This run uses the ASAP7 PDK with modified .lib files. The gates' delay, capacitance and power values were changed, so the results differ from those of the original ASAP7. The other PDK files (.lef, .gds, wire RC) are unchanged.

`src/rtl/round_combat_controller_if.sv`:
```
// Hit-request handshake bundle between the two hit-detection units and the
// round controller: per-character request, damage value and acceptance pulse.
interface round_combat_controller_if #(
   parameter int DMG_W = 8
);
   logic             hit1_req;
   logic [DMG_W-1:0] hit1_dmg;
   logic             hit1_ack;
   logic             hit2_req;
   logic [DMG_W-1:0] hit2_dmg;
   logic             hit2_ack;

   modport master (
      output hit1_req, hit1_dmg, hit2_req, hit2_dmg,
      input  hit1_ack, hit2_ack
   );

   modport slave (
      input  hit1_req, hit1_dmg, hit2_req, hit2_dmg,
      output hit1_ack, hit2_ack
   );
endinterface

```
`src/rtl/round_combat_controller.sv`:
```
// One fighting round: HP registers, round timer, KO/time-up detection and
// round-robin hit arbitration. Optional combo damage scaling: COMBO_SCALE_EN.
module round_combat_controller #(
   parameter int HP_MAX         = 100,
   parameter int HP_W           = 8,
   parameter int DMG_W          = 8,
   parameter int ROUND_SEC      = 60,
   parameter int FRAMES_PER_SEC = 60,
   parameter int COMBO_WINDOW   = 30
) (
   input  logic                     Clk,
   input  logic                     Reset_n,
   input  logic                     round_start,
   input  logic                     frame_tick,
   round_combat_controller_if.slave hits,
   output logic [HP_W-1:0]          hp1,
   output logic [HP_W-1:0]          hp2,
   output logic [6:0]               round_time,
   output logic                     round_active,
   output logic                     game_over,
   output logic [1:0]               winner
);

   localparam int W    = (HP_W > DMG_W) ? HP_W : DMG_W;
   localparam int FC_W = $clog2(FRAMES_PER_SEC + 1);

   typedef enum logic [1:0] {IDLE, FIGHT, OVER} state_t;

   state_t            state, state_n;
   logic [HP_W-1:0]   hp1_n, hp2_n;
   logic [6:0]        time_n;
   logic [FC_W-1:0]   fcnt, fcnt_n;
   logic [1:0]        winner_n;
   logic              prio, prio_n;      // 0: hit1 wins next contention
   logic              ack1, ack2, ack1_n, ack2_n;
   logic              elig1, elig2, grant1, grant2, ko, time_up;
   logic [DMG_W-1:0]  dmg1, dmg2;

`ifdef COMBO_SCALE_EN
   localparam int CF_W = $clog2(COMBO_WINDOW + 2);
   logic [1:0]        last_atk, last_atk_n;
   logic [1:0]        combo, combo_n, combo1, combo2;
   logic [CF_W-1:0]   since, since_n;
`endif

   function automatic logic [HP_W-1:0] apply_hit(input logic [HP_W-1:0] hp,
                                                 input logic [DMG_W-1:0] dmg);
      logic [W-1:0] h, d;
      h = W'(hp);
      d = W'(dmg);
      return (d >= h) ? '0 : HP_W'(h - d);
   endfunction

   assign hits.hit1_ack = ack1;
   assign hits.hit2_ack = ack2;
   assign round_active  = (state == FIGHT);
   assign game_over     = (state == OVER);

   always_ff @(posedge Clk or negedge Reset_n) begin
      if (!Reset_n) begin
         state      <= IDLE;
         hp1        <= HP_W'(HP_MAX);
         hp2        <= HP_W'(HP_MAX);
         round_time <= 7'(ROUND_SEC);
         fcnt       <= '0;
         winner     <= 2'b00;
         prio       <= 1'b0;
         ack1       <= 1'b0;
         ack2       <= 1'b0;
`ifdef COMBO_SCALE_EN
         last_atk   <= 2'd0;
         combo      <= 2'd0;
         since      <= '0;
`endif
      end else begin
         state      <= state_n;
         hp1        <= hp1_n;
         hp2        <= hp2_n;
         round_time <= time_n;
         fcnt       <= fcnt_n;
         winner     <= winner_n;
         prio       <= prio_n;
         ack1       <= ack1_n;
         ack2       <= ack2_n;
`ifdef COMBO_SCALE_EN
         last_atk   <= last_atk_n;
         combo      <= combo_n;
         since      <= since_n;
`endif
      end
   end

   always_comb begin
      state_n  = state;
      hp1_n    = hp1;
      hp2_n    = hp2;
      time_n   = round_time;
      fcnt_n   = fcnt;
      winner_n = winner;
      prio_n   = prio;
      ack1_n   = 1'b0;
      ack2_n   = 1'b0;
      ko       = 1'b0;
      time_up  = 1'b0;
      grant1   = 1'b0;
      grant2   = 1'b0;
      dmg1     = hits.hit1_dmg;
      dmg2     = hits.hit2_dmg;
      // A request whose ack is currently visible is already served.
      elig1    = hits.hit1_req & ~ack1;
      elig2    = hits.hit2_req & ~ack2;
`ifdef COMBO_SCALE_EN
      last_atk_n = last_atk;
      combo_n    = combo;
      since_n    = since;
      combo1 = (last_atk == 2'd1 && since <= CF_W'(COMBO_WINDOW))
               ? ((combo == 2'd3) ? 2'd3 : combo + 2'd1) : 2'd1;
      combo2 = (last_atk == 2'd2 && since <= CF_W'(COMBO_WINDOW))
               ? ((combo == 2'd3) ? 2'd3 : combo + 2'd1) : 2'd1;
      if (combo1 == 2'd3) dmg1 = hits.hit1_dmg >> 1;
      if (combo2 == 2'd3) dmg2 = hits.hit2_dmg >> 1;
`endif

      if (round_start) begin
         hp1_n    = HP_W'(HP_MAX);
         hp2_n    = HP_W'(HP_MAX);
         time_n   = 7'(ROUND_SEC);
         fcnt_n   = '0;
         winner_n = 2'b00;
         state_n  = FIGHT;
`ifdef COMBO_SCALE_EN
         last_atk_n = 2'd0;
         combo_n    = 2'd0;
         since_n    = '0;
`endif
      end else begin
         if (elig1 && elig2) begin
            grant1 = ~prio;
            grant2 = prio;
            prio_n = ~prio;
         end else begin
            grant1 = elig1;
            grant2 = elig2;
         end
         ack1_n = grant1;
         ack2_n = grant2;

         if (state == FIGHT) begin
            if (grant1) begin
               hp2_n = apply_hit(hp2, dmg1);
               if (hp2_n == '0) begin
                  ko       = 1'b1;
                  winner_n = 2'b01;
               end
            end
            if (grant2) begin
               hp1_n = apply_hit(hp1, dmg2);
               if (hp1_n == '0) begin
                  ko       = 1'b1;
                  winner_n = 2'b10;
               end
            end
`ifdef COMBO_SCALE_EN
            if (grant1 || grant2) begin
               last_atk_n = grant1 ? 2'd1 : 2'd2;
               combo_n    = grant1 ? combo1 : combo2;
               since_n    = '0;
            end else if (frame_tick && since != CF_W'(COMBO_WINDOW + 1)) begin
               since_n = since + 1'b1;
            end
`endif
            if (frame_tick) begin
               if (fcnt == FC_W'(FRAMES_PER_SEC - 1)) begin
                  fcnt_n = '0;
                  if (round_time != 7'd0) begin
                     time_n  = round_time - 7'd1;
                     time_up = (round_time == 7'd1);
                  end
               end else begin
                  fcnt_n = fcnt + 1'b1;
               end
            end
            // KO has already chosen the winner when both happen together.
            if (ko) begin
               state_n = OVER;
            end else if (time_up) begin
               state_n  = OVER;
               winner_n = (hp1_n > hp2_n) ? 2'b01 :
                          (hp2_n > hp1_n) ? 2'b10 : 2'b11;
            end
         end
      end
   end

endmodule
```
`src/flat_wrapper.sv`:
```
// flat-port wrapper written by rule: the top's interface ports become plain ports
module round_combat_controller_flat 
#(
   parameter int HP_MAX         = 100,
   parameter int HP_W           = 8,
   parameter int DMG_W          = 8,
   parameter int ROUND_SEC      = 60,
   parameter int FRAMES_PER_SEC = 60,
   parameter int COMBO_WINDOW   = 30
)
  (Clk, Reset_n, round_start, frame_tick, hp1, hp2, round_time, round_active, game_over, winner, hits_hit1_req, hits_hit1_dmg, hits_hit2_req, hits_hit2_dmg, hits_hit1_ack, hits_hit2_ack);
  round_combat_controller_if #(.DMG_W(DMG_W)) hits_i ();
  input  logic Clk;
  input  logic Reset_n;
  input  logic round_start;
  input  logic frame_tick;
  output logic [HP_W-1:0] hp1;
  output logic [HP_W-1:0] hp2;
  output logic [6:0] round_time;
  output logic round_active;
  output logic game_over;
  output logic [1:0] winner;
  input wire logic [$bits(hits_i.hit1_req)-1:0] hits_hit1_req;
  input wire logic [$bits(hits_i.hit1_dmg)-1:0] hits_hit1_dmg;
  input wire logic [$bits(hits_i.hit2_req)-1:0] hits_hit2_req;
  input wire logic [$bits(hits_i.hit2_dmg)-1:0] hits_hit2_dmg;
  output wire logic [$bits(hits_i.hit1_ack)-1:0] hits_hit1_ack;
  output wire logic [$bits(hits_i.hit2_ack)-1:0] hits_hit2_ack;
  assign hits_i.hit1_req = hits_hit1_req;
  assign hits_i.hit1_dmg = hits_hit1_dmg;
  assign hits_i.hit2_req = hits_hit2_req;
  assign hits_i.hit2_dmg = hits_hit2_dmg;
  assign hits_hit1_ack = hits_i.hit1_ack;
  assign hits_hit2_ack = hits_i.hit2_ack;
  round_combat_controller #(.HP_MAX(HP_MAX), .HP_W(HP_W), .DMG_W(DMG_W), .ROUND_SEC(ROUND_SEC), .FRAMES_PER_SEC(FRAMES_PER_SEC), .COMBO_WINDOW(COMBO_WINDOW)) u_core (.Clk(Clk), .Reset_n(Reset_n), .round_start(round_start), .frame_tick(frame_tick), .hits(hits_i), .hp1(hp1), .hp2(hp2), .round_time(round_time), .round_active(round_active), .game_over(game_over), .winner(winner));
endmodule
```
`config.mk`:
```
export PLATFORM = asap7
export DESIGN_NAME = round_combat_controller_flat
export DESIGN_NICKNAME = d
export VERILOG_FILES = /design/src/rtl/round_combat_controller_if.sv /design/src/rtl/round_combat_controller.sv /design/src/flat_wrapper.sv
export SDC_FILE = /design/constraint.sdc
export NUM_CORES = 1
export LEC_CHECK = 0
export ABC_AREA = 1
export BUFFER_PORTS_ARGS = -buffer_cell BUFx2_ASAP7_75t_R
export CAP_MARGIN = 30
export CORE_MARGIN = 3
export CORE_UTILIZATION = 60
export CORNER = WC
export CTS_CLUSTER_DIAMETER = 50
export CTS_CLUSTER_SIZE = 30
export DETAILED_ROUTE_END_ITERATION = 6
export HOLD_SLACK_MARGIN = 15.0
export PLACE_DENSITY = 0.83
export SYNTH_ARGS = -nofsm -noshare
export SYNTH_HDL_FRONTEND = slang
export SYNTH_SLANG_ARGS = --single-unit
export WC_NLDM_LIB_FILES = /design/modified/asap7sc7p5t_AO_RVT_SS_nldm_211120.lib /design/modified/asap7sc7p5t_INVBUF_RVT_SS_nldm_220122.lib /design/modified/asap7sc7p5t_OA_RVT_SS_nldm_211120.lib /design/modified/asap7sc7p5t_SIMPLE_RVT_SS_nldm_211120.lib /design/modified/asap7sc7p5t_SEQ_RVT_SS_nldm_220123.lib
```
`constraint.sdc`:
```
# times in ps, capacitances in fF
create_clock -name Clk -period 886 [get_ports Clk]
set_input_delay 44.3 -clock Clk [delete_from_list [all_inputs] [get_ports Clk]]
set_output_delay 44.3 -clock Clk [all_outputs]
set_load 1 [all_outputs]
```
`asap7_excerpts/config.mk`:
```
# Some lines of asap7/config.mk
# The design's config.mk overrides what is set with ?=.
export DONT_USE_CELLS          = *x1p*_ASAP7* *xp*_ASAP7*
export DONT_USE_CELLS          += SDF* ICG*
export IO_PLACER_H             ?= M4
export IO_PLACER_V             ?= M5
export PLACE_DENSITY ?= 0.60
export MIN_ROUTING_LAYER       ?= M2
export MIN_CLK_ROUTING_LAYER   ?= M4
export MAX_ROUTING_LAYER       ?= M7
```
`asap7_excerpts/tech.lef`:
```
# Some lines of asap7/lef/asap7_tech_1x_201209.lef
LAYER M1
  TYPE ROUTING ;
  DIRECTION VERTICAL ;
  PITCH 0.036 ;
  WIDTH 0.018 ;
END M1
LAYER M2
  TYPE ROUTING ;
  DIRECTION HORIZONTAL ;
  WIDTH 0.018 ;
  PITCH 0.045 0.036 ;
END M2
LAYER M3
  TYPE ROUTING ;
  DIRECTION VERTICAL ;
  PITCH 0.036 ;
  WIDTH 0.018 ;
END M3
LAYER M4
  TYPE ROUTING ;
  DIRECTION HORIZONTAL ;
  PITCH 0.048 ;
  WIDTH 0.024 ;
END M4
LAYER M5
  TYPE ROUTING ;
  DIRECTION VERTICAL ;
  PITCH 0.048 ;
  WIDTH 0.024 ;
END M5
LAYER M6
  TYPE ROUTING ;
  DIRECTION HORIZONTAL ;
  PITCH 0.064 ;
  WIDTH 0.032 ;
END M6
LAYER M7
  TYPE ROUTING ;
  DIRECTION VERTICAL ;
  PITCH 0.064 ;
  WIDTH 0.032 ;
  TYPE ROUTING ;
  DIRECTION VERTICAL ;
END M7
# Some lines of asap7/lef/asap7sc7p5t_28_R_1x_220121a.lef
SITE asap7sc7p5t
  CLASS CORE ;
  SIZE 0.054 BY 0.270 ;
END asap7sc7p5t
```
`asap7_excerpts/setRC.tcl`:
```
# Some lines of asap7/setRC.tcl
# kohm/um and fF/um, for estimates until the routed wires are extracted.
set_layer_rc -layer M2 -resistance 4.62311E-02 -capacitance 1.84542E-01
set_layer_rc -layer M3 -resistance 3.63251E-02 -capacitance 1.53955E-01
set_layer_rc -layer M4 -resistance 2.03083E-02 -capacitance 1.89434E-01
set_layer_rc -layer M5 -resistance 1.93005E-02 -capacitance 1.71593E-01
set_layer_rc -layer M6 -resistance 1.18619E-02 -capacitance 1.76146E-01
set_layer_rc -layer M7 -resistance 1.25311E-02 -capacitance 1.47030E-01
set_wire_rc -signal -resistance 3.23151E-02 -capacitance 1.73323E-01
set_wire_rc -clock -resistance 5.13971E-02 -capacitance 1.44549E-01
```
`asap7_excerpts/modified/cells.lib`:
```
/* modified .lib: these are not the original PDK's values */
/* An excerpt, not the whole library; the values are the modified ones that the flow read. It holds,
   for a selection of cell families, the type with the most total area after synthesis of the first
   run. Some cells of the worst setup path after layout of the first run are included. Delay tables
   are given for some arcs of that path, cut to the rows and columns near its slews and loads. Of an
   arc's conditions, only those that set its delay on the path are kept. Further tables are
   examples, with their first few index points only. All files have the units and conditions of the
   first. Other cells, attributes and tables are omitted. */
/* /design/modified/asap7sc7p5t_AO_RVT_SS_nldm_211120.lib (modified) */
library (asap7sc7p5t_AO_RVT_SS_nldm_211120) {
  delay_model : table_lookup;
  capacitive_load_unit (1,ff);
  leakage_power_unit : "1pW";
  time_unit : "1ps";
  voltage_unit : "1V";
  nom_voltage : 0.63;
  lu_table_template (delay_template_7x7_x1) {
    variable_1 : input_net_transition;
    variable_2 : total_output_net_capacitance;
  }
  cell (AO22x1_ASAP7_75t_R) {
    area : 0.13122;
    leakage_power () {
      value : 1328.91;
    }
    pin (Y) {
      direction : output;
      function : "(A1 * A2) + (B1 * B2)";
      timing () {
        related_pin : "A1";
        timing_sense : positive_unate;
        timing_type : combinational;
        cell_rise (delay_template_7x7_x1) {
          index_1 ("5, 10");
          index_2 ("0.72, 1.44");
          values ( \
            "36.1861, 42.9259", \
            "37.7965, 44.5357" \
          );
        }
      }
    }
    pin (A1) {
      direction : input;
      capacitance : 0.364786;
    }
    pin (A2) {
      direction : input;
      capacitance : 0.399713;
    }
    pin (B1) {
      direction : input;
      capacitance : 0.388301;
    }
    pin (B2) {
      direction : input;
      capacitance : 0.41515;
    }
  }
}
/* /design/modified/asap7sc7p5t_INVBUF_RVT_SS_nldm_220122.lib (modified) */
library (asap7sc7p5t_INVBUF_RVT_SS_nldm_211120) {
  lu_table_template (delay_template_7x7_x1) {
    variable_1 : input_net_transition;
    variable_2 : total_output_net_capacitance;
  }
  cell (BUFx12f_ASAP7_75t_R) {
    area : 0.26244;
    leakage_power () {
      value : 8260.24;
    }
    pin (Y) {
      direction : output;
      function : "A";
      timing () {
        related_pin : "A";
        timing_sense : positive_unate;
        timing_type : combinational;
        cell_rise (delay_template_7x7_x1) {
          index_1 ("5, 10, 20");
          index_2 ("5.76, 11.52");
          values ( \
            "12.9692, 15.4105", \
            "14.149, 16.591", \
            "16.4042, 18.8303" \
          );
        }
      }
    }
    pin (A) {
      direction : input;
      capacitance : 1.67536;
    }
  }
  cell (INVx1_ASAP7_75t_R) {
    area : 0.04374;
    leakage_power () {
      value : 516.225;
    }
    pin (Y) {
      direction : output;
      function : "!A";
    }
    pin (A) {
      direction : input;
      capacitance : 0.526677;
    }
  }
  cell (INVx2_ASAP7_75t_R) {
    area : 0.05832;
    pin (Y) {
      direction : output;
      function : "!A";
      timing () {
        related_pin : "A";
        timing_sense : negative_unate;
        timing_type : combinational;
        cell_fall (delay_template_7x7_x1) {
          index_1 ("5, 10, 20, 40, 80");
          index_2 ("1.44, 2.88");
          values ( \
            "6.6541, 9.72416", \
            "8.23318, 11.3106", \
            "11.022, 14.6124", \
            "14.866, 19.8644", \
            "20.0679, 27.1709" \
          );
        }
      }
    }
    pin (A) {
      direction : input;
      capacitance : 1.00952;
    }
  }
}
/* /design/modified/asap7sc7p5t_OA_RVT_SS_nldm_211120.lib (modified) */
library (asap7sc7p5t_OA_RVT_SS_nldm_211120) {
  lu_table_template (delay_template_7x7_x1) {
    variable_1 : input_net_transition;
    variable_2 : total_output_net_capacitance;
  }
  power_lut_template (power_template_7x7_x1) {
    variable_1 : input_transition_time;
    variable_2 : total_output_net_capacitance;
  }
  cell (OAI21x1_ASAP7_75t_R) {
    area : 0.11664;
    leakage_power () {
      value : 1661.01;
    }
    pin (Y) {
      direction : output;
      function : "(!A1 * !A2) + (!B)";
      internal_power () {
        related_pin : "B";
        when : "(!A1 * A2)";
        rise_power (power_template_7x7_x1) {
          index_1 ("5, 10, 20");
          index_2 ("0.72, 1.44");
          values ( \
            "0.262916, 0.266206", \
            "0.258243, 0.261525", \
            "0.25194, 0.256362" \
          );
        }
      }
    }
    pin (A1) {
      direction : input;
      capacitance : 0.832874;
    }
    pin (A2) {
      direction : input;
      capacitance : 0.708237;
    }
    pin (B) {
      direction : input;
      capacitance : 0.945724;
    }
  }
  cell (OAI22x1_ASAP7_75t_R) {
    area : 0.1458;
    pin (Y) {
      direction : output;
      function : "(!A1 * !A2) + (!B1 * !B2)";
      timing () {
        related_pin : "A1";
        timing_sense : negative_unate;
        timing_type : combinational;
        when : "(!A2 * B1 * !B2)";
        cell_fall (delay_template_7x7_x1) {
          index_1 ("5, 10, 20, 40");
          index_2 ("0.72, 1.44");
          values ( \
            "8.3226, 10.4498", \
            "9.39939, 11.544", \
            "11.6479, 13.7989", \
            "15.4108, 18.0141" \
          );
        }
      }
    }
    pin (A1) {
      direction : input;
      capacitance : 0.798962;
    }
    pin (A2) {
      direction : input;
      capacitance : 0.91108;
    }
    pin (B1) {
      direction : input;
      capacitance : 0.729141;
    }
    pin (B2) {
      direction : input;
      capacitance : 0.841161;
    }
  }
}
/* /design/modified/asap7sc7p5t_SIMPLE_RVT_SS_nldm_211120.lib (modified) */
library (asap7sc7p5t_SIMPLE_RVT_SS_nldm_211120) {
  lu_table_template (delay_template_7x7_x1) {
    variable_1 : input_net_transition;
    variable_2 : total_output_net_capacitance;
  }
  power_lut_template (power_template_7x7_x1) {
    variable_1 : input_transition_time;
    variable_2 : total_output_net_capacitance;
  }
  cell (AND2x2_ASAP7_75t_R) {
    area : 0.08748;
    pin (Y) {
      direction : output;
      function : "(A * B)";
      timing () {
        related_pin : "A";
        timing_sense : positive_unate;
        timing_type : combinational;
        cell_fall (delay_template_7x7_x1) {
          index_1 ("40, 80");
          index_2 ("1.44, 2.88");
          values ( \
            "43.5807, 48.4566", \
            "56.0734, 61.1911" \
          );
        }
      }
    }
    pin (A) {
      direction : input;
      capacitance : 0.416171;
    }
    pin (B) {
      direction : input;
      capacitance : 0.456061;
    }
  }
  cell (AND3x1_ASAP7_75t_R) {
    area : 0.08748;
    leakage_power () {
      value : 1010.23;
    }
    pin (Y) {
      direction : output;
      function : "(A * B * C)";
    }
    pin (A) {
      direction : input;
      capacitance : 0.510261;
    }
    pin (B) {
      direction : input;
      capacitance : 0.475354;
    }
    pin (C) {
      direction : input;
      capacitance : 0.474619;
    }
  }
  cell (FAx1_ASAP7_75t_R) {
    area : 0.20412;
    pin (CON) {
      direction : output;
      function : "(!A * !B) + (!A * !CI) + (!B * !CI)";
      timing () {
        related_pin : "CI";
        timing_sense : negative_unate;
        timing_type : combinational;
        when : "(!A * B)";
        cell_rise (delay_template_7x7_x1) {
          index_1 ("10, 20");
          index_2 ("0.72, 1.44, 2.88");
          values ( \
            "19.0515, 25.2374, 37.3033", \
            "20.8084, 26.9988, 39.1253" \
          );
        }
      }
    }
    pin (SN) {
      direction : output;
      function : "(A * B * !CI) + (A * !B * CI) + (!A * B * CI) + (!A * !B * !CI)";
    }
    pin (A) {
      direction : input;
      capacitance : 1.22744;
    }
    pin (B) {
      direction : input;
      capacitance : 1.34303;
    }
    pin (CI) {
      direction : input;
      capacitance : 1.01915;
    }
  }
  cell (MAJx2_ASAP7_75t_R) {
    area : 0.13122;
    leakage_power () {
      value : 3148.06;
    }
    pin (Y) {
      direction : output;
      function : "(A * B) + (A * C) + (B * C)";
    }
    pin (A) {
      direction : input;
      capacitance : 0.405792;
    }
    pin (B) {
      direction : input;
      capacitance : 0.763748;
    }
    pin (C) {
      direction : input;
      capacitance : 0.644313;
    }
  }
  cell (NAND2x1_ASAP7_75t_R) {
    area : 0.08748;
    leakage_power () {
      value : 642.537;
    }
    pin (Y) {
      direction : output;
      function : "(!A) + (!B)";
    }
    pin (A) {
      direction : input;
      capacitance : 0.869405;
    }
    pin (B) {
      direction : input;
      capacitance : 0.868977;
    }
  }
  cell (NAND2x2_ASAP7_75t_R) {
    area : 0.1458;
    pin (Y) {
      direction : output;
      function : "(!A) + (!B)";
      timing () {
        related_pin : "B";
        timing_sense : negative_unate;
        timing_type : combinational;
        cell_fall (delay_template_7x7_x1) {
          index_1 ("10, 20");
          index_2 ("1.44, 2.88");
          values ( \
            "10.5981, 13.7916", \
            "13.431, 16.9737" \
          );
        }
      }
    }
    pin (A) {
      direction : input;
      capacitance : 1.68375;
    }
    pin (B) {
      direction : input;
      capacitance : 1.79629;
    }
  }
  cell (NOR2x1_ASAP7_75t_R) {
    area : 0.08748;
    leakage_power () {
      value : 1298.43;
    }
    pin (Y) {
      direction : output;
      function : "(!A * !B)";
      internal_power () {
        related_pin : "B";
        rise_power (power_template_7x7_x1) {
          index_1 ("5, 10");
          index_2 ("0.72, 1.44");
          values ( \
            "0.193388, 0.196203", \
            "0.188203, 0.191579" \
          );
        }
      }
    }
    pin (A) {
      direction : input;
      capacitance : 0.752164;
    }
    pin (B) {
      direction : input;
      capacitance : 0.764523;
    }
  }
  cell (NOR2x2_ASAP7_75t_R) {
    area : 0.1458;
    pin (Y) {
      direction : output;
      function : "(!A * !B)";
      timing () {
        related_pin : "B";
        timing_sense : negative_unate;
        timing_type : combinational;
        cell_rise (delay_template_7x7_x1) {
          index_1 ("10, 20");
          index_2 ("1.44, 2.88");
          values ( \
            "9.36605, 12.6377", \
            "11.3411, 14.6066" \
          );
        }
      }
    }
    pin (A) {
      direction : input;
      capacitance : 1.4481;
    }
    pin (B) {
      direction : input;
      capacitance : 1.54178;
    }
  }
  cell (OR3x1_ASAP7_75t_R) {
    area : 0.08748;
    leakage_power () {
      value : 1345.95;
    }
    pin (Y) {
      direction : output;
      function : "(A) + (B) + (C)";
      timing () {
        related_pin : "A";
        timing_sense : positive_unate;
        timing_type : combinational;
        cell_rise (delay_template_7x7_x1) {
          index_1 ("5, 10, 20");
          index_2 ("0.72, 1.44, 2.88");
          values ( \
            "16.9407, 21.2324, 29.4562", \
            "18.4765, 22.7893, 31.0518", \
            "21.5392, 25.8291, 33.9977" \
          );
        }
      }
    }
    pin (A) {
      direction : input;
      capacitance : 0.560163;
    }
    pin (B) {
      direction : input;
      capacitance : 0.521121;
    }
    pin (C) {
      direction : input;
      capacitance : 0.521652;
    }
  }
  cell (TIEHIx1_ASAP7_75t_R) {
    area : 0.04374;
    leakage_power () {
      value : 0.733538;
    }
    pin (H) {
      direction : output;
      function : "1";
    }
  }
  cell (XNOR2x2_ASAP7_75t_R) {
    area : 0.16038;
    leakage_power () {
      value : 2886.36;
    }
    pin (Y) {
      direction : output;
      function : "(A * B) + (!A * !B)";
    }
    pin (A) {
      direction : input;
      capacitance : 0.658599;
    }
    pin (B) {
      direction : input;
      capacitance : 0.626917;
    }
  }
  cell (XOR2x2_ASAP7_75t_R) {
    area : 0.16038;
    pin (Y) {
      direction : output;
      function : "(A * !B) + (!A * B)";
      timing () {
        related_pin : "B";
        timing_sense : negative_unate;
        timing_type : combinational;
        when : "A";
        cell_rise (delay_template_7x7_x1) {
          index_1 ("10, 20, 40, 80");
          index_2 ("1.44, 2.88");
          values ( \
            "31.8476, 35.6735", \
            "34.1067, 37.9359", \
            "38.3573, 42.1759", \
            "44.6963, 48.5053" \
          );
        }
      }
    }
    pin (A) {
      direction : input;
      capacitance : 0.618496;
    }
    pin (B) {
      direction : input;
      capacitance : 0.657844;
    }
  }
}
/* /design/modified/asap7sc7p5t_SEQ_RVT_SS_nldm_220123.lib (modified) */
library (asap7sc7p5t_SEQ_RVT_SS_nldm_220123) {
  lu_table_template (delay_template_7x7) {
    variable_1 : input_net_transition;
    variable_2 : total_output_net_capacitance;
  }
  power_lut_template (passive_power_template_7x1) {
    variable_1 : input_transition_time;
  }
  cell (DFFASRHQNx1_ASAP7_75t_R) {
    area : 0.37908;
    leakage_power () {
      value : 4204.61;
    }
    pin (QN) {
      direction : output;
      function : "IQN";
      timing () {
        related_pin : "CLK";
        timing_sense : non_unate;
        timing_type : rising_edge;
        cell_fall (delay_template_7x7) {
          index_1 ("10, 20, 40");
          index_2 ("1.44, 2.88, 5.76");
          values ( \
            "94.2981, 108.922, 130.075", \
            "98.0866, 112.716, 133.877", \
            "105.198, 119.837, 140.984" \
          );
        }
      }
    }
    pin (CLK) {
      direction : input;
      capacitance : 0.47738;
      internal_power () {
        when : "(!D * !RESETN * !SETN * !QN)";
        rise_power (passive_power_template_7x1) {
          index_1 ("5, 10, 20");
          values ( \
            "0.231372, 0.229659, 0.226945" \
          );
        }
      }
    }
    pin (D) {
      direction : input;
      capacitance : 0.580592;
    }
    pin (RESETN) {
      direction : input;
      capacitance : 0.774428;
    }
    pin (SETN) {
      direction : input;
      capacitance : 1.12905;
    }
    ff (IQN,IQNN) {
      clear : "!SETN";
      clocked_on : "CLK";
      next_state : "!D";
      preset : "!RESETN";
    }
  }
}
```
(results with the modified .lib)
### Word level (Yosys, flattened, before mapping)

Cells that the tools add are included.

* bits of input ports: 22
* word-level logic and storage cells: 92
* output and inout port bits: 29
* register bits after elaboration: 36

* reduce and logical (&&, ||, !) cells: 13
* $lt $le $gt $ge: 4
* eq/ne operators: 4
* mux-type cells: 52
* add/subtract/negate cells: 4
* bitwise gates (word level): 6

Operators by type and width (number)
* 8-bit 2-to-1 mux: 12
* 7-bit 2-to-1 mux: 5
* 2-bit 2-to-1 mux: 13
* 6-bit 2-to-1 mux: 4
* 1-bit 2-to-1 mux: 18
* 8-bit >= comparator: 2
* 8-bit greater-than comparator: 2
* 8-bit logical NOT: 2
* 8-bit subtractor: 2
* 2-bit nonzero test: 4
* 7-bit by 1-bit == test with 1-bit output (second input constant): 1
* 7-bit nonzero test: 1
* 7-bit by 1-bit subtractor with 7-bit output (second input constant): 1
* 6-bit by 1-bit adder with 6-bit output (second input constant): 1
* 6-bit == test (second input constant): 1
* 2-bit AND reduction: 3
* 1-bit inverter: 4
* 4-bit AND reduction: 1
* 3-bit nonzero test: 1
* 1-bit AND: 2
* 2-bit by 1-bit == test with 1-bit output (second input constant): 1
* 2-bit == test (second input constant): 1
* 1-bit logical AND: 1

### Longest topological paths before layout

Gate-level depths: netlist of the first run.

* depth after elaboration: 15
* depth in mapped cells: 23
* depth with buffers taken out: 22

### Worst setup path before layout of the first run

Ideal clock, no wire load.

* path kind: reg-to-reg
* from: register u_core.hp2[0]
* to: register u_core.winner[0]
* setup time: 37.9 ps
* clock period less this slack: 446.7 ps
* data arrival time: 408.8 ps
* data required time: 848.1 ps
* cell stages (with the launch flop): 18
* setup slack: 439.3 ps
* buffers on the path: 0
* cells stage by stage: DFFASRHQNx1 -> AND2x2 -> FAx1 -> INVx2 -> FAx1 -> OA211x2 -> OAI22x1 -> OAI22x1 -> INVx1 -> XOR2x2 -> INVx1 -> NOR2x2 -> NAND2x2 -> OAI21x1 -> INVx2 -> OAI21x1 -> INVx1 -> OAI22x1

* longest elaborated chain between the ends: 12
* elaborated cells on any way between the ends: 25
* those cells by class: add/sub (1); order compare (3); mux (20); reduce/logical (1)

RTL lines
* from (decl): RTL line round_combat_controller.sv:17 `output logic [HP_W-1:0] hp2,`
* from (signal assigned): RTL line round_combat_controller.sv:63 `hp2 <= HP_W'(HP_MAX);`
* from (signal assigned): RTL line round_combat_controller.sv:78 `hp2 <= hp2_n;`
* 8-bit subtractor or 8-bit >= comparator (tied branches): RTL line round_combat_controller.sv:51 `return (d >= h) ? '0 : HP_W'(h - d);`
* 8-bit 2-to-1 mux: RTL line round_combat_controller.sv:51
* 8-bit 2-to-1 mux or 8-bit logical NOT (tied branches): RTL line round_combat_controller.sv:149, round_combat_controller.sv:151
* 8-bit 2-to-1 mux or 1-bit 2-to-1 mux (tied branches): RTL line round_combat_controller.sv:148, round_combat_controller.sv:151
* 8-bit 2-to-1 mux or 1-bit 2-to-1 mux (tied branches): RTL line round_combat_controller.sv:124, round_combat_controller.sv:149
* 8-bit greater-than comparator or 1-bit 2-to-1 mux (tied branches): RTL line round_combat_controller.sv:189, round_combat_controller.sv:158
* 1-bit 2-to-1 mux, on equally long branches: RTL line round_combat_controller.sv:189, round_combat_controller.sv:156
* 2-bit 2-to-1 mux or 1-bit 2-to-1 mux (tied branches): RTL line round_combat_controller.sv:188, round_combat_controller.sv:148
* 2-bit 2-to-1 mux or 1-bit 2-to-1 mux (tied branches): RTL line round_combat_controller.sv:186, round_combat_controller.sv:124
* 2-bit 2-to-1 mux (*): RTL line round_combat_controller.sv:184 `if (ko) begin`
* 2-bit 2-to-1 mux (*): RTL line round_combat_controller.sv:148 `if (state == FIGHT) begin`
* 2-bit 2-to-1 mux (*): RTL line round_combat_controller.sv:124 `if (round_start) begin`
* to (signal assigned): RTL line round_combat_controller.sv:81 `winner <= winner_n;`
* to (decl): RTL line round_combat_controller.sv:21 `output logic [1:0] winner`

Every way passes the cells marked *; elsewhere a longest branch is shown, timed or not. The select of a mux whose other input is x is not followed.
A chain may end at the register's enable or synchronous reset.

### Final worst setup path of the first run

Same ends and word-level chain as after synthesis.

### The excerpt's cells in the synthesized netlist of the first run

Instances and area
* DFFASRHQNx1: number 36, area 13.647 µm²
* NOR2x1: number 68, area 5.949 µm²
* OAI21x1: number 46, area 5.365 µm²
* INVx1: number 78, area 3.412 µm²
* NAND2x1: number 26, area 2.274 µm²
* XNOR2x2: number 13, area 2.085 µm²
* XOR2x2: number 13, area 2.085 µm²
* NOR2x2: number 10, area 1.458 µm²
* OAI22x1: number 10, area 1.458 µm²
* AO22x1: number 10, area 1.312 µm²
* AND3x1: number 13, area 1.137 µm²
* MAJx2: number 8, area 1.050 µm²
* INVx2: number 16, area 0.933 µm²
* FAx1: number 3, area 0.612 µm²
* NAND2x2: number 4, area 0.583 µm²
* BUFx12f: number 2, area 0.525 µm²
* AND2x2: number 5, area 0.437 µm²
* OR3x1: number 4, area 0.350 µm²
* TIEHIx1: number 1, area 0.044 µm²
* types not in the excerpt (22): number 65, area 7.873 µm²
* total: number 431, area 52.590 µm²

### Slew, load and delay along the final worst setup path of the first run

Loads are pin plus wire capacitance. Wire resistance can move a delay away from a plain table lookup.

* path kind: reg-to-reg
* launch clock arrival: 45.6 ps

Arc by arc
* DFFASRHQNx1: timing arc CLK->QN, transitions rise->fall, wire delay to the input 0.0 ps, input transition 35.2 ps, load capacitance 2.73 fF, cell delay 116.5 ps
* AND2x2: timing arc A->Y, transitions fall->fall, wire delay to the input 0.1 ps, input transition 60.6 ps, load capacitance 1.07 fF, cell delay 48.7 ps
* FAx1: timing arc CI->CON, transitions fall->rise, wire delay to the input 0.1 ps, input transition 15.3 ps, load capacitance 1.07 fF, cell delay 23.0 ps
* INVx2: timing arc A->Y, transitions rise->fall, wire delay to the input 0.1 ps, input transition 45.9 ps, load capacitance 2.13 fF, cell delay 18.1 ps
* FAx1: timing arc CI->CON, transitions fall->rise, wire delay to the input 0.1 ps, input transition 19.2 ps, load capacitance 1.39 fF, cell delay 26.4 ps
* OA211x2: timing arc C->Y, transitions rise->rise, wire delay to the input 0.1 ps, input transition 57.3 ps, load capacitance 1.67 fF, cell delay 33.5 ps
* OAI22x1: timing arc A1->Y, transitions rise->fall, wire delay to the input 0.1 ps, input transition 16.1 ps, load capacitance 0.99 fF, cell delay 11.6 ps
* OAI22x1: timing arc A1->Y, transitions fall->rise, wire delay to the input 0.1 ps, input transition 14.0 ps, load capacitance 1.37 fF, cell delay 14.6 ps
* INVx1: timing arc A->Y, transitions rise->fall, wire delay to the input 0.1 ps, input transition 37.8 ps, load capacitance 2.50 fF, cell delay 25.1 ps
* XOR2x2: timing arc B->Y, transitions fall->rise, wire delay to the input 0.2 ps, input transition 29.3 ps, load capacitance 1.86 fF, cell delay 37.1 ps
* INVx1: timing arc A->Y, transitions rise->fall, wire delay to the input 0.1 ps, input transition 14.7 ps, load capacitance 1.64 fF, cell delay 14.1 ps
* NOR2x2: timing arc B->Y, transitions fall->rise, wire delay to the input 0.1 ps, input transition 17.8 ps, load capacitance 1.96 fF, cell delay 12.0 ps
* NAND2x2: timing arc B->Y, transitions rise->fall, wire delay to the input 0.2 ps, input transition 15.3 ps, load capacitance 1.64 fF, cell delay 12.5 ps
* OAI21x1: timing arc A1->Y, transitions fall->rise, wire delay to the input 0.1 ps, input transition 13.3 ps, load capacitance 1.06 fF, cell delay 13.0 ps
* INVx2: timing arc A->Y, transitions rise->fall, wire delay to the input 0.1 ps, input transition 17.8 ps, load capacitance 1.88 fF, cell delay 11.4 ps
* OAI21x1: timing arc A1->Y, transitions fall->rise, wire delay to the input 0.3 ps, input transition 12.1 ps, load capacitance 0.73 fF, cell delay 11.3 ps
* INVx1: timing arc A->Y, transitions rise->fall, wire delay to the input 0.1 ps, input transition 14.7 ps, load capacitance 0.92 fF, cell delay 10.9 ps
* OAI22x1: timing arc A1->Y, transitions fall->rise, wire delay to the input 0.1 ps, input transition 11.6 ps, load capacitance 0.73 fF, cell delay 11.3 ps

* data arrival time: 498.7 ps
* data required time: 904.2 ps
* setup slack: 405.4 ps

(results with the modified .lib)
==> flow_metrics.env, run 1 <==
export IMPL_dr_wl_m3_microns=473
export IMPL_arrival_ps=499
export IMPL_fp_row_count=33
export IMPL_cp_cell_sequence="AND2x2 > FAx1 > INVx2 > FAx1 > OA211x2 > OAI22x1 > OAI22x1 > INVx1 > XOR2x2 > INVx1 > NOR2x2 > NAND2x2 > OAI21x1 > INVx2 > OAI21x1 > INVx1 > OAI22x1"
export IMPL_synth_area_leaders="DFFASRHQNx1, NOR2x1, OAI21x1"
export IMPL_routed_wl_mm=1.007
export IMPL_cts_root_to_sink_buffers=2
export IMPL_io_buffers=50
export IMPL_cts_buffers=5
export IMPL_fill_cells=434
export IMPL_multiInputGateArea_sq_um=31.92
export IMPL_overflow=0
export IMPL_vdd_drop_max_uv=1010
export IMPL_gr_usage_m4_pct=1.925
export IMPL_rr_endpoint="u_core.winner[0]$_DFFE_PN0P_"
export IMPL_synth_most_common_cell="INVx1"
export IMPL_synth_adder_area_share_pct=3.161
export IMPL_synth_largest_area_cell="DFFASRHQNx1"
export IMPL_dr_wl_m4_microns=110
export IMPL_die_h_microns=15.36
export IMPL_first_pass_iters=2
export IMPL_path_clk_slew_ps=35
export IMPL_viasPerCell=6.188
export IMPL_netlist_area_sq_um=52.59
export IMPL_drc=0
export IMPL_max_clock_freq_mhz=2081
export IMPL_critPathLaunch="u_core.hp2[0]$_DFFE_PN0P_"
export IMPL_area_growth_pct=11.98
export IMPL_required_ps=904
export IMPL_endpoint="u_core.winner[0]$_DFFE_PN0P_"
export IMPL_p_per_area_mw_per_mm2=3517
export IMPL_boundaryPins=51
export IMPL_reg2reg_depth=17
export IMPL_seq_area_frac_synth_pct=25.95
export IMPL_antenna_cells=0
export IMPL_yosysUniqueCellTypes=41
export IMPL_die_area_sq_um=236.0
export IMPL_cts_tree="built"
export IMPL_use_m3_pct=10.33
export IMPL_worstPathMaxFanout=4
export IMPL_maxSlewHeadroom_pct=38.89
export IMPL_rsz0062_at_grt="no"
export IMPL_use_m2_pct=11.61
export IMPL_ys_ff_latch=36
export IMPL_timing_final_max_slew_violations=0
export IMPL_core_area_sq_um=82.76
export IMPL_synth_comb_area_leader="simple AND/OR/NAND/NOR gates"
export IMPL_die_w_microns=15.36
export IMPL_yosys_top_cells_count="INVx1, NOR2x1, OAI21x1"
export IMPL_grt_pass1_wl_mm=1.613
export IMPL_setup_violations_final=0
export IMPL_grt_pass1_vias=3376
export IMPL_synth_flop_cell="DFFASRHQNx1"
export IMPL_stdcell_count=579
export IMPL_hold_viol=0
export IMPL_seqCellArea_sq_um=13.65
export IMPL_rr_startpoint="u_core.hp2[0]$_DFFE_PN0P_"
export IMPL_cp_slowest_cell="DFFASRHQNx1"
export IMPL_outcome="finished clean"
export IMPL_wl_m2_microns=374
export IMPL_critical_path_max_stage_delay_ps=117
export IMPL_drive_above_1_share_pct=29.82
export IMPL_crit_family="flip-flops"
export IMPL_dp_cells=569
export IMPL_grtUsageTotal_pct=5.255
export IMPL_syn_avg_cell_area_sq_um=0.1220
export IMPL_async_flop_share_pct=100.0
export IMPL_p_leak_nw=524.2
export IMPL_synthCells=431
export IMPL_clk_root_buffer_cell="BUFx2"
export IMPL_dr_first_iter_drc_count=72
export IMPL_h_tree_depth=2
export IMPL_yosys_warnings=1
export IMPL_utilization_pct=71.16
export IMPL_antenna_left=0
export IMPL_skew_ps=5.168
export IMPL_busiest_layer="M2"
export IMPL_period_share_pct=54.24
export IMPL_start_util_pct=63.55
export IMPL_synthXorXnorAreaFrac_pct=10.26
export IMPL_yosys_area_share_simple_pct=27.64
export IMPL_cp_num_cells=17
export IMPL_path_buf_inv=5
export IMPL_critPathKind="reg -> reg"
export IMPL_wl_per_cell_microns=1.739
export IMPL_reg2reg_slack_ps=405
export IMPL_clk_insertion_delay_late_ps=47
export IMPL_start_kind="flop"
export IMPL_layout_nets=537
export IMPL_fin_crit_ps=480.6
export IMPL_timing_max_cap_violations=0
export IMPL_cts_sinks=36
export IMPL_hold_class="in -> async"
export IMPL_synth_compound_area_share_pct=19.63
export IMPL_grt_max_degree=37
export IMPL_cp_end_kind="flop"
export IMPL_place_gp_congestion=0.5591
export IMPL_dpl_hpwl_microns=844.9
export IMPL_totalNegativeSetupSlack_ps=0
export IMPL_worst_pin_slew_ps=195.5
export IMPL_synth_top_area_share_pct=25.95
export IMPL_vias=3583
[logic make-up (layout without fill, tap and decap cells)]
family,Yosys count,after routing
XOR/XNOR,33,33
AND/OR/NAND/NOR,146,146
AO/OA/AOI/OAI,86,86
buffers and inverters,118,165
adder cells (fa/ha/maj),11,11
other,1,36
flip-flops,36,36
[worst register-to-register path, delay by kind of cell (launching register included)]
| family | cells | stage delay [ps] |
|---|---|---|
| flops | 1 | 117 |
| compound gates | 6 | 96 |
| buf+inv | 5 | 80 |
| simple gates | 3 | 74 |
| fa+ha+maj | 2 | 50 |
| xor+xnor | 1 | 37 |
[sequential cells by signal, indices dropped and copies added, names as in the netlist]
signal,cells
u_core.hits.hit1_ack,1
u_core.prio,1
u_core.fcnt,6
u_core.hp1,8
u_core.round_time,7
u_core.hp2,8
u_core.winner,2
u_core.hits.hit2_ack,1
u_core.state,2
[stage by stage]
| stage | worst slack [ps] | hold slack (ps) | power, W | instance area [sq um] |
|---|---|---|---|---|
| after global placement | 417.7 | 65.27 | 0.0001889 | 58.13 |
| after floorplan | 439.3 | 0.1722 | 0.0001722 | 54.12 |
| final | 405.4 | 20.34 | 0.0002071 | 58.89 |
| after detailed placement | 405.6 | 65.75 | 0.0001907 | 58.13 |
| after CTS | 405.6 | 19.07 | 0.0002087 | 58.89 |
| after global routing | 387.1 | 19.35 | 0.0002187 | 58.89 |
[per-layer routing]
| layer | up-vias | share of wire [%] |
|---|---|---|
| M4 | 34 | 11 |
| M6 | 0 | 0 |
| M5 | 0 | 4.8 |
| M7 | - | 0 |
| M1 | 1439 | - |
| M2 | 1918 | 37 |
| M3 | 192 | 47 |
[cells in the final DEF, fill, tap and decap left out, types with 2 or more instances in the layout]
master / netlist / routed
TIEHIx1: 1 / 36
NAND2x2: 4 / 4
INVx4: 3 / 3
FAx1: 3 / 3
AO21x1: 6 / 6
INVx11: 2 / 2
INVx3: 6 / 6
NAND2x1: 26 / 26
OAI21x1: 46 / 46
NOR2x2: 10 / 10
OAI22x1: 10 / 10
XNOR2x2: 13 / 13
XOR2x2: 13 / 13
DFFASRHQNx1: 36 / 36
AND2x2: 5 / 5
OR3x1: 4 / 4
MAJx2: 8 / 8
AO22x1: 10 / 10
BUFx2: 7 / 57
INVx1: 78 / 78
XOR2x1: 5 / 5
NOR2x1: 68 / 68
OA21x2: 7 / 7
INVx2: 16 / 17
AND3x1: 13 / 13
NOR3x1: 12 / 12
XNOR2x1: 2 / 2
[power breakdown]
part           switching, W  leakage (nW)  internal [W]
sequential        0.0000105          84.6     0.0000449
clock             0.0000136          6.28    0.00000419
combinational     0.0000795           433     0.0000539
total              0.000104           524      0.000103
[final cells by class]
type | instances | share of cell area (%)
Clock buffer | 6 | 0.7675
Clock inverter | 2 | 0.2723
Inverter | 105 | 9.210
Multi-Input combinational cell | 276 | 54.20
Sequential cell | 36 | 23.17
Tap cell | 66 | 3.268
Tie cell | 36 | 2.674
Timing Repair Buffer | 52 | 6.437
[how the worst min path moves through the flow]
stage,endpoint,slack [ps],depth (start not counted)
2_1_floorplan,u_core.hp1[2]$_DFFE_PN1P_,0.2,0
3_3_place_gp,u_core.state[1]$_DFFE_PN0P_,65,2
3_5_place_dp,u_core.state[1]$_DFFE_PN0P_,66,2
4_1_cts,u_core.state[1]$_DFFE_PN0P_,19,3
5_1_grt,u_core.state[1]$_DFFE_PN0P_,19,3
6_report,u_core.hp2[7]$_DFFE_PN0P_,20,2
[repair_timing]
item / 4_1_cts / 5_1_grt
setup buffers: 0 / 0
hold buffers: 2 / 0
hold endpoints to repair: 9 / 0
gates resized for setup: 0 / 0
(Power assumes the default switching activity.)
==> inputs of run 2 (changes only) <==
--- a/config.mk
+++ b/config.mk
@@ -9,13 +9,13 @@
 export BUFFER_PORTS_ARGS = -buffer_cell BUFx2_ASAP7_75t_R
 export CAP_MARGIN = 30
 export CORE_MARGIN = 3
-export CORE_UTILIZATION = 60
+export CORE_UTILIZATION = 54
 export CORNER = WC
 export CTS_CLUSTER_DIAMETER = 50
 export CTS_CLUSTER_SIZE = 30
 export DETAILED_ROUTE_END_ITERATION = 6
 export HOLD_SLACK_MARGIN = 15.0
-export PLACE_DENSITY = 0.83
+export PLACE_DENSITY = 0.79
 export SYNTH_ARGS = -nofsm -noshare
 export SYNTH_HDL_FRONTEND = slang
 export SYNTH_SLANG_ARGS = --single-unit
==> constraint.sdc (replaced) <==
# times in ps, capacitances in fF
create_clock -name Clk -period 430 [get_ports Clk]
set_input_delay 21.5 -clock Clk [delete_from_list [all_inputs] [get_ports Clk]]
set_output_delay 21.5 -clock Clk [all_outputs]
set_load 1 [all_outputs]
(results with the modified .lib)
==> flow_metrics.env, run 2 (same netlist as run 1, synthesis figures left out) <==
export IMPL_io_buffers=50
export IMPL_p_leak_nw=581.4
export IMPL_grtUsageTotal_pct=5.293
export IMPL_required_ps=451
export IMPL_mostFrequentLayoutCells="INVx1, NOR2x1, BUFx2, OAI21x1"
export IMPL_cp_cell_sequence="AND2x2 > FAx1 > INVx2 > FAx1 > OA211x2 > NOR2x1 > XOR2x2 > OAI21x1 > INVx2 > NOR2x1 > INVx2 > OAI21x1 > OAI21x1 > INVx2 > OAI21x1 > INVx2 > OAI21x1 > INVx2 > NOR2x1 > OAI21x1"
export IMPL_reg2reg_slack_ps=-15
export IMPL_layout_commonest_cell="INVx1"
export IMPL_p_per_area_mw_per_mm2=7150
export IMPL_timing_final_max_slew_violations=0
export IMPL_utilization_pct=67.28
export IMPL_first_pass_iters=4
export IMPL_overflow=0
export IMPL_place_gp_congestion=0.5423
export IMPL_antenna_cells=0
export IMPL_arrival_ps=466
export IMPL_cp_slowest_cell="DFFASRHQNx1"
export IMPL_start_util_pct=56.62
export IMPL_vdd_drop_max_uv=2251
export IMPL_boundaryPins=51
export IMPL_total_power_w=0.0004468
export IMPL_cts_sinks=36
export IMPL_grt_pass1_wl_mm=1.741
export IMPL_vias=3813
export IMPL_timing_max_cap_violations=0
export IMPL_cp_end_kind="flop"
export IMPL_cts_tree="built"
export IMPL_max_clock_freq_mhz=2248
export IMPL_fin_crit_ps=444.8
export IMPL_dr_first_iter_drc_count=72
export IMPL_dpl_hpwl_microns=901.8
export IMPL_fp_row_count=35
export IMPL_fin_ws_ps=-14.78
export IMPL_drc=0
export IMPL_multiInputGateArea_sq_um=31.92
export IMPL_skew_ps=5.288
export IMPL_totalNegativeSetupSlack_ps=-27.51
export IMPL_critPathKind="reg -> reg"
export IMPL_layout_nets=577
export IMPL_setup_violations_final=2
export IMPL_worst_pin_slew_ps=123.8
export IMPL_period_share_pct=103.4
export IMPL_path_clk_slew_ps=38
export IMPL_area_growth_pct=18.82
export IMPL_routed_wl_mm=1.088
export IMPL_cts_root_to_sink_buffers=2
export IMPL_grt_max_degree=27
export IMPL_violations="setup timing"
export IMPL_seqCellArea_sq_um=13.65
export IMPL_wl_per_cell_microns=1.746
export IMPL_worstPathMaxFanout=4
export IMPL_hold_viol=0
export IMPL_cts_buffers=5
export IMPL_h_tree_depth=2
export IMPL_viasPerCell=6.120
export IMPL_die_area_sq_um=251.8
export IMPL_fill_cells=506
export IMPL_maxSlewHeadroom_pct=61.30
export IMPL_rsz0062_at_grt="yes"
export IMPL_antenna_left=0
export IMPL_die_h_microns=15.87
export IMPL_clk_root_buffer_cell="BUFx2"
export IMPL_reg_largest_list="u_core.hp1 (8), u_core.hp2 (8), u_core.round_time (7)"
export IMPL_place_ws_ps=-7.108
export IMPL_die_w_microns=15.87
export IMPL_critical_path_max_stage_delay_ps=101
export IMPL_start_kind="flop"
export IMPL_core_area_sq_um=92.87
export IMPL_grt_pass1_vias=3663
export IMPL_outcome="complete, but fails checks"
export IMPL_hold_class="in -> async"
export IMPL_drive_above_1_share_pct=35.26
export IMPL_clk_insertion_delay_late_ps=48
run 2: metrics by stage:
stage	std cells	hold slack, ps	cell area, sq um
after detailed placement	604	43.09	61.05
final	623	17.50	62.49
after global routing	623	15.43	62.49
after floorplan	466	-22.63	54.15
after CTS	622	16.46	62.40
after global placement	604	42.42	61.05
run 2: path summary, 6_finish.rpt:
kind,start,end,depth (start not counted)
worst max-delay path,u_core.hp2[0]$_DFFE_PN0P_,u_core.winner[1]$_DFFE_PN0P_,20
worst min-delay path,Reset_n,u_core.round_time[5]$_DFFE_PN1P_,5
worst max register to register,u_core.hp2[0]$_DFFE_PN0P_,u_core.winner[1]$_DFFE_PN0P_,20
worst min register to register,u_core.round_time[5]$_DFFE_PN1P_,u_core.round_time[5]$_DFFE_PN1P_,1
max in group asynchronous,Reset_n,u_core.hp1[6]$_DFFE_PN1P_,5
min in group Clk,round_start,u_core.fcnt[1]$_DFFE_PN0P_,4
run 2: report_power, final:
group          switching (W)  leakage (nW)  internal, W
Combinational       0.000181           490     0.000124
Sequential         0.0000104          84.6    0.0000925
Clock              0.0000301          6.54   0.00000810
run 2: what timing repair did:
action	in CTS	in global routing
hold endpoints to repair	37	0
pin swaps	1	1
setup buffers	0	1
gates resized for setup	0	0
hold buffers	10	0
setup endpoints to repair	2	2
run 2: area by class of cell:
type | count | area share, %
Timing Repair Buffer | 92 | 11.57
Tie cell | 36 | 2.520
Clock buffer | 5 | 0.5833
Multi-Input combinational cell | 276 | 51.07
Tap cell | 70 | 3.266
Inverter | 105 | 8.726
Sequential cell | 36 | 21.84
Clock inverter | 3 | 0.4200
run 2: worst max-delay path, delay by kind of cell (launching register included):
family / cells / cell delay [ps]
AO/OA/AOI/OAI: 7 / 102
flip-flops: 1 / 101
AND/OR/NAND/NOR: 4 / 71
buffers and inverters: 6 / 69
adder cells (fa/ha/maj): 2 / 48
XOR/XNOR: 1 / 25
run 2: per-layer routing:
metal / vias to the layer above / GRT usage (%) / routed length (microns)
M1: 1518 / - / -
M2: 2052 / 11.37 / 384
M3: 202 / 10.98 / 540
M4: 41 / 1.681 / 117
M5: 0 / 1.564 / 45
M6: 0 / 0 / 0
M7: - / 0 / 0
